$ cat config.mk
export PLATFORM = asap7
export DESIGN_NAME = pixel_stream_framer_flat
export DESIGN_NICKNAME = d
export VERILOG_FILES = /design/src/rtl/pixel_stream_pkg.sv /design/src/rtl/pixel_stream_framer_if.sv /design/src/rtl/framer_sync_fifo.sv /design/src/rtl/pixel_stream_framer.sv /design/src/flat_wrapper.sv
export SDC_FILE = /design/constraint.sdc
export NUM_CORES = 1
export LEC_CHECK = 0
export BUFFER_PORTS_ARGS = -buffer_cell BUFx2_ASAP7_75t_R
export CORE_MARGIN = 1.2
export CORE_UTILIZATION = 35
export CORNER = TC
export DETAILED_ROUTE_END_ITERATION = 7
export PLACE_DENSITY = 0.61
export SLEW_MARGIN = 20
export SYNTH_ARGS = -nofsm -noshare
export SYNTH_HDL_FRONTEND = slang
export SYNTH_SLANG_ARGS = --single-unit
$ cat constraint.sdc
# times in ps, capacitances in fF
create_clock -name axi_clk -period 503 [get_ports axi_clk]
set_input_delay 25.15 -clock axi_clk [delete_from_list [all_inputs] [get_ports axi_clk]]
set_output_delay 25.15 -clock axi_clk [all_outputs]
set_load 1 [all_outputs]
$ cat src/rtl/pixel_stream_pkg.sv
// Shared types for the pixel stream framer: FIFO entry layout and framing FSM states.
// Pure type definitions; no latency or backpressure of their own.
package pixel_stream_pkg;

  localparam int PIX_DATA_W = 32;

  typedef struct packed {
    logic                  last;
    logic [PIX_DATA_W-1:0] data;
  } fifo_entry_t;

  typedef enum logic {
    IDLE   = 1'b0,
    ACTIVE = 1'b1
  } framer_state_t;

endpackage

$ cat src/rtl/pixel_stream_framer_if.sv
// Valid/ready stream bundle; master drives valid/data/last and slave drives ready.
// The upstream side carries no last, so the slave modport omits it.
interface pixel_stream_framer_if
  import pixel_stream_pkg::*;
#(
  parameter int DATA_W = PIX_DATA_W
);
  logic              valid;
  logic              ready;
  logic [DATA_W-1:0] data;
  logic              last;

  modport master (output valid, output data, output last, input ready);
  modport slave  (input valid, input data, output ready);
endinterface

$ cat src/rtl/framer_sync_fifo.sv
// Synchronous first-word-fall-through FIFO reporting occupancy, full and empty.
// Write visible at the head the next cycle; the caller must never push when full without a pop.
module framer_sync_fifo #(
  parameter  int W     = 33,
  parameter  int DEPTH = 4,
  localparam int AW    = $clog2(DEPTH),
  localparam int CW    = AW + 1
) (
  input  logic          axi_clk,
  input  logic          axi_reset_n,
  input  logic          push,
  input  logic [W-1:0]  wr_dat,
  input  logic          pop,
  output logic [W-1:0]  rd_dat,
  output logic [CW-1:0] count,
  output logic          full,
  output logic          empty
);

  logic [W-1:0]  mem [DEPTH];
  logic [AW-1:0] wr_ptr;
  logic [AW-1:0] rd_ptr;

  always_ff @(posedge axi_clk or negedge axi_reset_n) begin
    if (!axi_reset_n) begin
      wr_ptr <= '0;
      rd_ptr <= '0;
      count  <= '0;
    end else begin
      if (push) wr_ptr <= wr_ptr + AW'(1);
      if (pop)  rd_ptr <= rd_ptr + AW'(1);
      count <= count + CW'(push) - CW'(pop);
    end
  end

  // Storage needs no reset: empty gates every use of the head downstream.
  always_ff @(posedge axi_clk) begin
    if (push) mem[wr_ptr] <= wr_dat;
  end

  assign rd_dat = mem[rd_ptr];
  assign full   = (count == CW'(DEPTH));
  assign empty  = (count == '0);

endmodule

$ cat src/rtl/pixel_stream_framer.sv
// Elastic re-framer between the pixel inverter and S2MM DMA; FWFT, 1-cycle latency, ready drops with 2 slots spare.
// Build option PIXEL_FRAMER_STATS_EN adds a 16-bit completed-frame counter on frame_count.
module pixel_stream_framer
  import pixel_stream_pkg::*;
#(
  parameter int DATA_W = PIX_DATA_W,
  parameter int LEN_W  = 20,
  parameter int DEPTH  = 4
) (
  input  logic                   axi_clk,
  input  logic                   axi_reset_n,
  input  logic [LEN_W-1:0]       frame_words,
  pixel_stream_framer_if.slave   s_axis,
  pixel_stream_framer_if.master  m_axis,
  output logic                   frame_done,
  output logic                   overflow,
  output logic [15:0]            frame_count
);

  localparam int             CW      = $clog2(DEPTH) + 1;
  localparam logic [CW-1:0]  RDY_THR = CW'(DEPTH - 3);

  fifo_entry_t     wr_entry;
  fifo_entry_t     rd_entry;
  logic            push;
  logic            pop;
  logic            full;
  logic            empty;
  logic [CW-1:0]   count;
  logic [CW-1:0]   count_next;
  logic            rdy_q;

  framer_state_t   state;
  framer_state_t   state_next;
  logic [LEN_W-1:0] cnt;
  logic [LEN_W-1:0] cnt_next;
  logic [LEN_W-1:0] len;
  logic [LEN_W-1:0] len_next;
  logic [LEN_W-1:0] len_eff;

  // Writes ignore s_axis.ready so the inverter's late valid still lands; a pop frees a full slot first.
  assign pop        = !empty && m_axis.ready;
  assign push       = s_axis.valid && (!full || pop);
  assign count_next = count + CW'(push) - CW'(pop);

  framer_sync_fifo #(
    .W     ($bits(fifo_entry_t)),
    .DEPTH (DEPTH)
  ) u_fifo (
    .axi_clk     (axi_clk),
    .axi_reset_n (axi_reset_n),
    .push        (push),
    .wr_dat      (wr_entry),
    .pop         (pop),
    .rd_dat      (rd_entry),
    .count       (count),
    .full        (full),
    .empty       (empty)
  );

  always_comb begin
    state_next     = state;
    cnt_next       = cnt;
    len_next       = len;
    len_eff        = (frame_words == '0) ? LEN_W'(1) : frame_words;
    wr_entry.data  = s_axis.data;
    wr_entry.last  = 1'b0;
    case (state)
      IDLE: begin
        if (push) begin
          wr_entry.last = (len_eff == LEN_W'(1));
          if (len_eff != LEN_W'(1)) begin
            len_next   = len_eff;
            cnt_next   = LEN_W'(1);
            state_next = ACTIVE;
          end
        end
      end
      ACTIVE: begin
        if (push) begin
          wr_entry.last = (cnt == len - LEN_W'(1));
          if (cnt == len - LEN_W'(1)) begin
            cnt_next   = '0;
            state_next = IDLE;
          end else begin
            cnt_next   = cnt + LEN_W'(1);
          end
        end
      end
      default: state_next = IDLE;
    endcase
  end

  always_ff @(posedge axi_clk or negedge axi_reset_n) begin
    if (!axi_reset_n) begin
      state    <= IDLE;
      cnt      <= '0;
      len      <= '0;
      rdy_q    <= 1'b0;
      overflow <= 1'b0;
    end else begin
      state <= state_next;
      cnt   <= cnt_next;
      len   <= len_next;
      rdy_q <= (count_next <= RDY_THR);
      if (s_axis.valid && !push) overflow <= 1'b1;
    end
  end

  assign s_axis.ready = rdy_q;
  assign m_axis.valid = !empty;
  assign m_axis.data  = empty ? '0 : rd_entry.data;
  assign m_axis.last  = !empty && rd_entry.last;
  assign frame_done   = pop && rd_entry.last;

`ifdef PIXEL_FRAMER_STATS_EN
  always_ff @(posedge axi_clk or negedge axi_reset_n) begin
    if (!axi_reset_n)    frame_count <= '0;
    else if (frame_done) frame_count <= frame_count + 16'd1;
  end
`else
  assign frame_count = 16'd0;
`endif

endmodule

$ cat src/flat_wrapper.sv
// flat-port wrapper written by rule: the top's interface ports become plain ports
module pixel_stream_framer_flat import pixel_stream_pkg::*;
#(
  parameter int DATA_W = PIX_DATA_W,
  parameter int LEN_W  = 20,
  parameter int DEPTH  = 4
)
  (axi_clk, axi_reset_n, frame_words, frame_done, overflow, frame_count, s_axis_valid, s_axis_data, s_axis_ready, m_axis_valid, m_axis_data, m_axis_last, m_axis_ready);
  pixel_stream_framer_if #(.DATA_W(DATA_W)) s_axis_i ();
  pixel_stream_framer_if #(.DATA_W(DATA_W)) m_axis_i ();
  input  logic axi_clk;
  input  logic axi_reset_n;
  input  logic [LEN_W-1:0] frame_words;
  output logic frame_done;
  output logic overflow;
  output logic [15:0] frame_count;
  input wire logic [$bits(s_axis_i.valid)-1:0] s_axis_valid;
  input wire logic [$bits(s_axis_i.data)-1:0] s_axis_data;
  output wire logic [$bits(s_axis_i.ready)-1:0] s_axis_ready;
  output wire logic [$bits(m_axis_i.valid)-1:0] m_axis_valid;
  output wire logic [$bits(m_axis_i.data)-1:0] m_axis_data;
  output wire logic [$bits(m_axis_i.last)-1:0] m_axis_last;
  input wire logic [$bits(m_axis_i.ready)-1:0] m_axis_ready;
  assign s_axis_i.valid = s_axis_valid;
  assign s_axis_i.data = s_axis_data;
  assign s_axis_ready = s_axis_i.ready;
  assign m_axis_valid = m_axis_i.valid;
  assign m_axis_data = m_axis_i.data;
  assign m_axis_last = m_axis_i.last;
  assign m_axis_i.ready = m_axis_ready;
  pixel_stream_framer #(.DATA_W(DATA_W), .LEN_W(LEN_W), .DEPTH(DEPTH)) u_core (.axi_clk(axi_clk), .axi_reset_n(axi_reset_n), .frame_words(frame_words), .s_axis(s_axis_i), .m_axis(m_axis_i), .frame_done(frame_done), .overflow(overflow), .frame_count(frame_count));
endmodule
==> reports/qor.csv, run 1 <==
stage,metric,value,unit
layout,synthToLayoutAreaGrowth,20.7,%
clock_network,cts_htree_levels,4,
sta,fin_setup_tns,0,ps
run,maxCapViolations,0,
floorplanning,start_util,0.358,
yosys,ys_seq_area_frac,0.419,
clock_network,cts_max_path_buffers,2,
floorplanning,rows,72,
route,postRouteAntennaNets,0,
place,dp_cells,1271,
place,io_buffers,92,
yosys,post-synth-top-count-cell,NOR2x1,
route,m2_length,1150,µm
yosys,syn-cell-area,137,µm²
sta,worst_slew_pin_slew,228,ps
yosys,ys.flop_type,DFFHQNx1,
pwr,powerDensity,14200,mW/mm²
clock_network,cts_sinks,182,
critical_path,critPathMaxFanout,33,
clock_network,ctsResizeCount,0,
yosys,yosysWarnings,1,
pwr,leakage,130,nW
layout,diodes,0,
layout,fin_nets,1402,
critical_path,critPathCaptureType,output port,
layout,drive_above_1_share,0.398,
yosys,synth.area.top_cells,"DFFHQNx1 (28%), DFFASRHQNx1 (14%), NOR2x1 (10%), AO21x1 (9.8%), OA211x2 (5.7%)",
yosys,yosysTopAreaCell,DFFHQNx1,
place,hpwl,1770,µm
global_routing,grt_start_max_net_pins,85,
place,place_ws,118,ps
yosys,synth_adder_area_share,0.00255,
sta,setup_viol,0,
route,drc_errors,0,
yosys,syn_area_per_cell,0.131,µm²
route,vias,9734,
sta,fin_crit,413,ps
sta,slew_headroom,0.288,
place,place.gp.congestion,0.558,
yosys,yosys_register_bits,182,
clock_network,cts_root_buf,BUFx4,
critical_path,critPathRequiredTime,478,ps
critical_path,start_kind,flip-flop,
sta,fin_crit_sh,0.822,
sta,holdWs,8.30,ps
pwr,ir_worst_vdd,0.00564,V
clock_network,numCtsBuffers,17,
route,drt_iter0_drc,182,
route,drtPass1Iterations,4,
floorplanning,core,383,µm²
route,maxUsedRoutingLayer,M5,
critical_path,path_cells,"INVx1, OA211x2, AO21x1, AND2x2, BUFx2",
yosys,syn-instance-count,1044,
sta,drv_slew,0,
critical_path,worst_path_largest_cell_delay,87,ps
yosys,async_flop_share,0.275,
critical_path,arrival,388,ps
hold_path,hp-class,in -> reg,
global_routing,grt_usage,0.0693,
clock_network,hold_buffers,198,
clock_network,path_clk_slew,18,ps
route,wire_per_inst,1.85,µm
yosys,synth-compound-area-share,0.210,
route,viasPerCell,6.49,
critical_path,crit_type,reg -> out,
yosys,synth_comb_area_leader,simple AND/OR/NAND/NOR gates,
clock_network,cts_tree,built,
floorplanning,die_w,22.2,µm
global_routing,grt_pass1_wl,4430,µm
route,routed_wl,2780,µm
yosys,synthSimpleGateAreaFrac,0.251,
yosys,yosysTopAreaCellShare,0.281,
global_routing,grt-ovfl-total,0,
layout,instances_no_fill,1501,
yosys,synthXorXnorAreaFrac,0.0386,
run_status,status,"finished, final reports clean",
sta,rsz0062_at_grt,no,
yosys,synth_cell_types,42,
sta,clock-skew-final,6.22,ps
clock_network,clk_latency,88,ps
sta,finalHoldViolations,0,
clock_network,cts_setup_buffers,0,
floorplanning,die_h,22.2,µm
sta,layout_setup_ws,89.5,ps
yosys,yosys-top-cells-count,"NOR2x1 (158), AO21x1 (154), DFFHQNx1 (132)",
floorplanning,ioPinCount,109,
critical_path,slowest_stage,OA211x2,
global_routing,grt_pass1_vias,9131,
route,route.m4.wl,176,µm
sta,fmax,2420,MHz
route,m3_wirelength,1380,µm
floorplanning,die_area,493,µm²
layout make-up:
class / count / area [µm²]
Sequential cell: 182 / 57.4
Inverter: 90 / 3.94
Tie cell: 66 / 2.89
Fill cell: 1885 / 218
Clock buffer: 24 / 4.59
Clock inverter: 7 / 0.875
Tap cell: 144 / 4.20
Timing Repair Buffer: 306 / 22.8
Multi-Input combinational cell: 682 / 68.8
critical path, delay by kind of cell (launching register included):
family | cells | cell delay [ps]
AO/OA/AOI/OAI | 2 | 117
AND/OR/NAND/NOR | 1 | 23
flip-flops | 1 | 60
buffers and inverters | 2 | 100
registers in the layout, summed over array words and instances (netlist names):
name	cells
u_core.u_fifo.mem	132
u_core.overflow	1
u_core.len	20
u_core.cnt	20
u_core.u_fifo.count	3
u_core.u_fifo.wr_ptr	2
u_core.s_axis.ready	1
u_core.state	1
u_core.u_fifo.rd_ptr	2
where the power goes:
group / leakage, nW / internal, W / total, W / switching [W]
clock network: 7.54 / 0.000193 / 0.000357 / 0.000164
logic: 82.7 / 0.000632 / 0.00110 / 0.000472
registers: 39.7 / 0.000741 / 0.000890 / 0.000149
total: 130 / 0.00157 / 0.00235 / 0.000785
through the flow:
step                      utilization  total power, W  area (µm²)
after floorplan                     -         0.00177         140
after global placement          0.380         0.00194         146
after detailed placement        0.380         0.00195         146
after CTS                       0.432         0.00237         165
after global routing            0.432         0.00245         166
final                           0.432         0.00235         166
cell families (layout without fill, tap and decap cells):
logic type / Yosys count / in the layout
adders and majority gates: 2 / 2
and+or+nand+nor: 363 / 363
other: 2 / 66
buffers and inverters: 178 / 427
xor gates and xnor gates: 33 / 33
AOI/OAI and AO/OA: 284 / 284
DFF: 182 / 182
worst paths after layout:
| kind | from | to | slack [ps] | cells after the start |
|---|---|---|---|---|
| worst max-delay path | u_core.u_fifo.rd_ptr[1] | m_axis_last | 90 | 5 |
| worst min-delay path | frame_words[7] | u_core.len[7] | 8 | 5 |
| worst max register to register | u_core.len[7] | u_core.cnt[9] | 114 | 7 |
| worst min register to register | u_core.u_fifo.mem[0][23] | u_core.u_fifo.mem[0][23] | 67 | 2 |
| max in group asynchronous | axi_reset_n | u_core.len[0] | 389 | 6 |
| min in group asynchronous | axi_reset_n | u_core.cnt[16] | 11 | 5 |
cells in the final DEF, fill, tap and decap left out, types with 5 or more instances in the layout:
| cell type | netlist | layout |
|---|---|---|
| INVx1 | 90 | 90 |
| BUFx2 | 78 | 291 |
| BUFx3 | 4 | 12 |
| AND5x2 | 5 | 5 |
| TIELOx1 | 1 | 16 |
| NOR2x1 | 158 | 158 |
| XOR2x2 | 11 | 11 |
| AND2x2 | 12 | 12 |
| AND3x2 | 7 | 7 |
| AND4x2 | 16 | 16 |
| OR2x2 | 11 | 11 |
| DFFHQNx1 | 132 | 132 |
| OAI21x1 | 5 | 5 |
| BUFx10 | 0 | 18 |
| OA211x2 | 67 | 67 |
| AO21x1 | 154 | 154 |
| AND3x1 | 17 | 17 |
| NAND2x1 | 85 | 85 |
| TIEHIx1 | 1 | 50 |
| XNOR2x2 | 22 | 22 |
| BUFx4f | 2 | 5 |
| AND4x1 | 6 | 6 |
| OR3x1 | 20 | 20 |
| OR4x1 | 13 | 13 |
| OA21x2 | 42 | 42 |
| DFFASRHQNx1 | 50 | 50 |
layer usage:
| metal | vias up | track usage |
|---|---|---|
| M2 | 5294 | 0.153 |
| M7 | - | 0 |
| M1 | 4018 | - |
| M6 | 0 | 0 |
| M5 | 0 | 0.0184 |
| M3 | 344 | 0.144 |
| M4 | 78 | 0.0206 |
Note: power is estimated with default switching activity, not from simulation.
==> inputs of run 2 (changes only) <==
Settings changed: PLACE_DENSITY 0.61 to 0.63.
Clock period 503 ps to 340 ps, I/O delays scaled along.
==> run 2 against run 1 <==
  * The run now ends with setup timing unresolved
  * Largest power group unchanged
  * Design area up 8.4%
  * Sequential cell count unchanged
  * Die area unchanged
  * Highest routed layer unchanged
  * Largest cell class unchanged
  * Power up 62%
  * Hold slack worse by 6.4 ps
  * Clock skew up 0.35 ps
  * Wire length up 8.7%
  * Utilization up 3.6 points
  * Clock power up 61%
==> reports/qor.csv, run 2 (same netlist as run 1, synthesis figures left out) <==
stage,metric,value,unit
global_routing,grt_start_max_net_pins,60,
sta,worst_slew_pin_slew,226,ps
place,hpwl,1820,µm
run_status,violations,setup timing,
global_routing,grt_usage,0.0709,
place,io_buffers,92,
critical_path,r2r_setup_slack,-9,ps
floorplanning,start_util,0.358,
global_routing,grt-ovfl-total,0,
layout,final_cell_mix,"BUFx2 (288), NOR2x1 (158), AO21x1 (153)",
layout,fin_util,0.468,
critical_path,rr_worst_depth,8,
layout,postLayoutCellArea,179,µm²
clock_network,clk_latency,88,ps
sta,finalHoldViolations,0,
route,routed_wl,3020,µm
floorplanning,rows,72,
route,drt_iter0_drc,179,
critical_path,arrival,428,ps
place,dp_cells,1319,
sta,clock-skew-final,6.57,ps
clock_network,cts_tree,built,
sta,fin_crit,349,ps
place,place_ws,-14.8,ps
run_status,status,"complete, but fails checks",
sta,slew_headroom,0.293,
run,maxCapViolations,0,
critical_path,regToRegEndpoint,u_core.cnt[15],
place,place.gp.congestion,0.540,
route,drc_errors,0,
route,postRouteAntennaNets,0,
layout,largest_register_ff_count,132,
critical_path,critPathMaxFanout,8,
floorplanning,die_w,22.2,µm
critical_path,crit_type,reg -> reg,
floorplanning,die_h,22.2,µm
sta,drv_slew,0,
global_routing,grt_pass1_wl,4540,µm
layout,regMostFlops,u_core.u_fifo.mem,
layout,synthToLayoutAreaGrowth,30.8,%
route,vias,10344,
clock_network,cts_max_path_buffers,2,
floorplanning,core,383,µm²
global_routing,grt_pass1_vias,9614,
sta,rsz0062_at_grt,yes,
critical_path,critPathCaptureType,flip-flop,
clock_network,cts_htree_levels,4,
pwr,ir_worst_vdd,0.00682,V
critical_path,critPathRequiredTime,419,ps
hold_path,hp-class,in -> async,
pwr,leakage,153,nW
layout,final_common_cell,BUFx2,
layout,drive_above_1_share,0.440,
route,viasPerCell,6.49,
floorplanning,ioPinCount,109,
layout,diodes,0,
critical_path,r2r_start,u_core.len[3],
place,placed_cell_area,151,µm²
clock_network,numCtsBuffers,17,
clock_network,path_clk_slew,17,ps
sta,setup_viol,24,
clock_network,cts_sinks,182,
sta,fmax,2870,MHz
layout,instances_no_fill,1594,
clock_network,cts_root_buf,BUFx4,
layout,reg_top3,"u_core.u_fifo.mem: 132 flops, u_core.cnt: 20 flops, u_core.len: 20 flops",
pwr,powerDensity,21200,mW/mm²
floorplanning,die_area,493,µm²
layout,fin_nets,1496,
route,drtPass1Iterations,4,
critical_path,critPathLaunch,u_core.len[3],
critical_path,critPathCapture,u_core.cnt[15],
sta,fin_crit_sh,1.03,
sta,layout_setup_ws,-8.94,ps
route,wire_per_inst,1.90,µm
pwr,power,0.00380,W
critical_path,start_kind,flip-flop,
==> run 2: power breakdown <==
group,internal (W),switching (W),leakage (nW)
sequential,0.00110,0.000212,39.7
clock,0.000327,0.000245,8.49
combinational,0.00114,0.000782,105
==> run 2: final cells by class <==
type | count | area, µm²
repair buffers | 398 | 34.9
clock inverters | 6 | 1.02
multi-input cells | 684 | 69.9
flip-flops and latches | 182 | 57.4
clock buffers | 24 | 5.15
fillers | 1893 | 204
tie cells | 66 | 2.89
well taps | 144 | 4.20
inverters | 90 | 3.94
==> run 2: worst max-delay path: stages, from the launching register on <==
cell and delay (ps):
DFFASRHQNx1 74, AND5x2 60, AND5x1 44, OR3x1 17, AND5x1 35, AND4x2 43
BUFx6f 23, NAND3x2 18, AND3x2 24
==> run 2: metal layers <==
metal  up-vias  wire (µm)  global-route usage
M6           0          0                   0
M1        4210          -                   -
M4          71        219              0.0197
M5           0         68              0.0169
M7           -          0                   0
M2        5598       1240               0.160
M3         465       1490               0.147
==> run 2: how the worst min path moves through the flow <==
stage | startpoint | end | slack, ps | cells after the start
finish | axi_reset_n | u_core.len[14] | 2 | 3
global route | s_axis_data[16] | u_core.u_fifo.mem[1][16] | 0.4 | 5
CTS | frame_words[0] | u_core.len[0] | 0.2 | 5
detailed placement | frame_words[6] | u_core.len[6] | 43 | 2
global placement | frame_words[6] | u_core.len[6] | 43 | 2
floorplan | axi_reset_n | u_core.cnt[0] | -4 | 0
==> run 2: timing repair <==
action / CTS / global route
pin swaps: 24 / 20
hold buffers: 208 / 1
endpoints found under the hold margin: 208 / 1
setup endpoints to repair: 59 / 77
resized for setup: 20 / 83
setup buffers: 8 / 8
gates cloned: 2 / 18
==> run 2: per-stage QoR <==
stage	hold WS (ps)	setup TNS [ps]
6_report	1.88	-142
5_1_grt	0.355	-467
4_1_cts	0.242	-113
3_5_place_dp	43.3	-252
3_3_place_gp	43.0	-191
2_1_floorplan	-4.16	-61.5
==> inputs of run 3 (changes only) <==
Settings changed: SETUP_SLACK_MARGIN from default to 5.0.
==> run 3 against run 2 <==
  * The run still ends with setup timing unresolved
  * Critical path depth fell by 1
  * Fmax fell by 1.2%
  * Clock power fell by 4.2%
  * Global-route usage rose by 0.055 points
  * Design area barely moved
  * Worst setup slack got worse by 4.1 ps
  * Via count barely moved
  * Count of clock-buffer cells in the layout fell by 1
  * Critical endpoint is now u_core.u_fifo.mem[1][32]
  * Largest power group unchanged
==> reports/qor.csv, run 3 (same netlist as run 1, synthesis figures left out) <==
stage,metric,value,unit
critical_path,r2r_setup_slack,-13,ps
sta,fin_crit_sh,1.04,
clock_network,path_clk_slew,21,ps
clock_network,numCtsBuffers,17,
route,m3_wirelength,1470,µm
layout,diodes,0,
sta,finalHoldViolations,0,
layout,final_cell_mix,"BUFx2 (286), NOR2x1 (158), AO21x1 (154)",
sta,rsz0062_at_grt,yes,
global_routing,grt_pass1_vias,9483,
run_status,status,"complete, but fails checks",
critical_path,crit_type,reg -> reg,
layout,regMostFlops,u_core.u_fifo.mem,
sta,fmax,2830,MHz
global_routing,grt.busiest_layer,M2,
global_routing,grt_usage,0.0714,
run_status,violations,setup timing,
layout,final_common_cell,BUFx2,
critical_path,r2r_start,u_core.len[0],
floorplanning,rows,72,
floorplanning,start_util,0.358,
layout,reg_top3,"u_core.u_fifo.mem: 132 flops, u_core.cnt: 20 flops, u_core.len: 20 flops",
clock_network,cts_htree_levels,4,
route,routed_wl,2970,µm
pwr,ir_worst_vdd,0.00648,V
pwr,leakage,151,nW
route,route.m4.wl,198,µm
pwr,power,0.00375,W
layout,instances_no_fill,1600,
critical_path,critPathMaxFanout,6,
critical_path,critPathRequiredTime,412,ps
critical_path,regToRegEndpoint,u_core.u_fifo.mem[1][32],
place,io_buffers,92,
sta,worst_slew_pin_slew,82.5,ps
route,viasPerCell,6.46,
sta,layout_setup_ws,-13.1,ps
floorplanning,die_w,22.2,µm
route,drt_iter0_drc,190,
global_routing,grt-ovfl-total,0,
route,drtPass1Iterations,4,
critical_path,arrival,425,ps
clock_network,clk_latency,88,ps
critical_path,start_kind,flip-flop,
sta,setup_viol,26,
layout,fin_nets,1500,
floorplanning,die_area,493,µm²
clock_network,cts_root_buf,BUFx4,
run,maxCapViolations,0,
layout,fillCellCount,1887,
layout,drive_above_1_share,0.451,
floorplanning,core,383,µm²
route,m2_length,1220,µm
route,wire_per_inst,1.85,µm
sta,fin_setup_tns,-167,ps
floorplanning,die_h,22.2,µm
layout,register_area,57.4,µm²
global_routing,grt_util_m2,0.164,
global_routing,grt_start_max_net_pins,51,
floorplanning,ioPinCount,109,
clock_network,cts_sinks,182,
clock_network,cts_tree,built,
sta,drv_slew,0,
critical_path,rr_worst_depth,7,
global_routing,gr-usage-m4,0.0203,
pwr,powerDensity,20900,mW/mm²
route,postRouteAntennaNets,0,
layout,multi_input_area,70.4,µm²
layout,synthToLayoutAreaGrowth,30.7,%
critical_path,critPathCaptureType,flip-flop,
place,hpwl,1870,µm
clock_network,cts_max_path_buffers,2,
sta,fin_crit,353,ps
global_routing,grtUsagem3,0.145,
sta,clock-skew-final,6.75,ps
hold_path,hp-class,in -> reg,
route,vias,10337,
critical_path,critPathLaunch,u_core.len[0],
layout,largest_register_ff_count,132,
global_routing,grt_pass1_wl,4570,µm
place,place.gp.congestion,0.565,
route,drc_errors,0,
sta,slew_headroom,0.742,
place,dp_cells,1323,
critical_path,critPathCapture,u_core.u_fifo.mem[1][32],
## run 3: cell count changes in the layout (fill, tap and decap cells not counted), sizes merged
cell	change
BUF	+3
INV	+3
## run 3: per-layer routing
metal / part of all wire / up-vias
M7: 0 / -
M4: 0.067 / 81
M2: 0.41 / 5627
M1: - / 4220
M6: 0 / 0
M5: 0.027 / 2
M3: 0.50 / 407
## run 3: worst min path at each step
| stage | start | endpoint | slack [ps] | cells past startpoint |
|---|---|---|---|---|
| CTS | axi_reset_n | u_core.len[5] | 0.2 | 3 |
| global route | s_axis_data[4] | u_core.u_fifo.mem[2][4] | 0.06 | 5 |
| finish | s_axis_data[4] | u_core.u_fifo.mem[2][4] | 5 | 5 |
| global placement | frame_words[6] | u_core.len[6] | 43 | 2 |
| floorplan | axi_reset_n | u_core.cnt[0] | -4 | 0 |
| detailed placement | frame_words[19] | u_core.len[19] | 44 | 2 |
## run 3: metrics by stage
step	hold WS, ps	utilization	setup WS (ps)	cell area [µm²]
2_1_floorplan	-4.16	-	-8.62	140
3_3_place_gp	43.1	0.394	-17.8	151
3_5_place_dp	43.7	0.394	-19.5	151
4_1_cts	0.162	0.454	-16.2	174
5_1_grt	0.0560	0.468	-21.2	179
6_report	4.75	0.468	-13.1	179
## run 3: cell type report
| cell class | instances | share of cell area |
|---|---|---|
| repair buffers | 402 | 0.192 |
| inverters | 90 | 0.0220 |
| flip-flops and latches | 182 | 0.320 |
| clock inverters | 9 | 0.00748 |
| clock buffers | 23 | 0.0257 |
| tie cells | 66 | 0.0161 |
| well taps | 144 | 0.0234 |
| multi-input cells | 684 | 0.393 |
## run 3: what timing repair did
item                                   in CTS  in global routing
pin swaps                                  34                 15
setup endpoints to repair                  60                 80
gates cloned                                4                  6
setup buffers                               4                 18
endpoints found under the hold margin     208                 30
hold buffers                              206                  6
resized for setup                          35                 53
## run 3: worst max-delay path, stage by stage (launching register included)
cell,delay [ps]
DFFASRHQNx1,70
AND5x2,58
AND5x1,44
OR3x1,17
AND5x1,36
AND4x2,54
AND2x4,28
AO221x2,28
## run 3: report_power, final
part           total, W  internal [W]  switching, W
clock network  0.000549      0.000296      0.000253
registers       0.00131       0.00110      0.000218
logic           0.00189       0.00111      0.000775
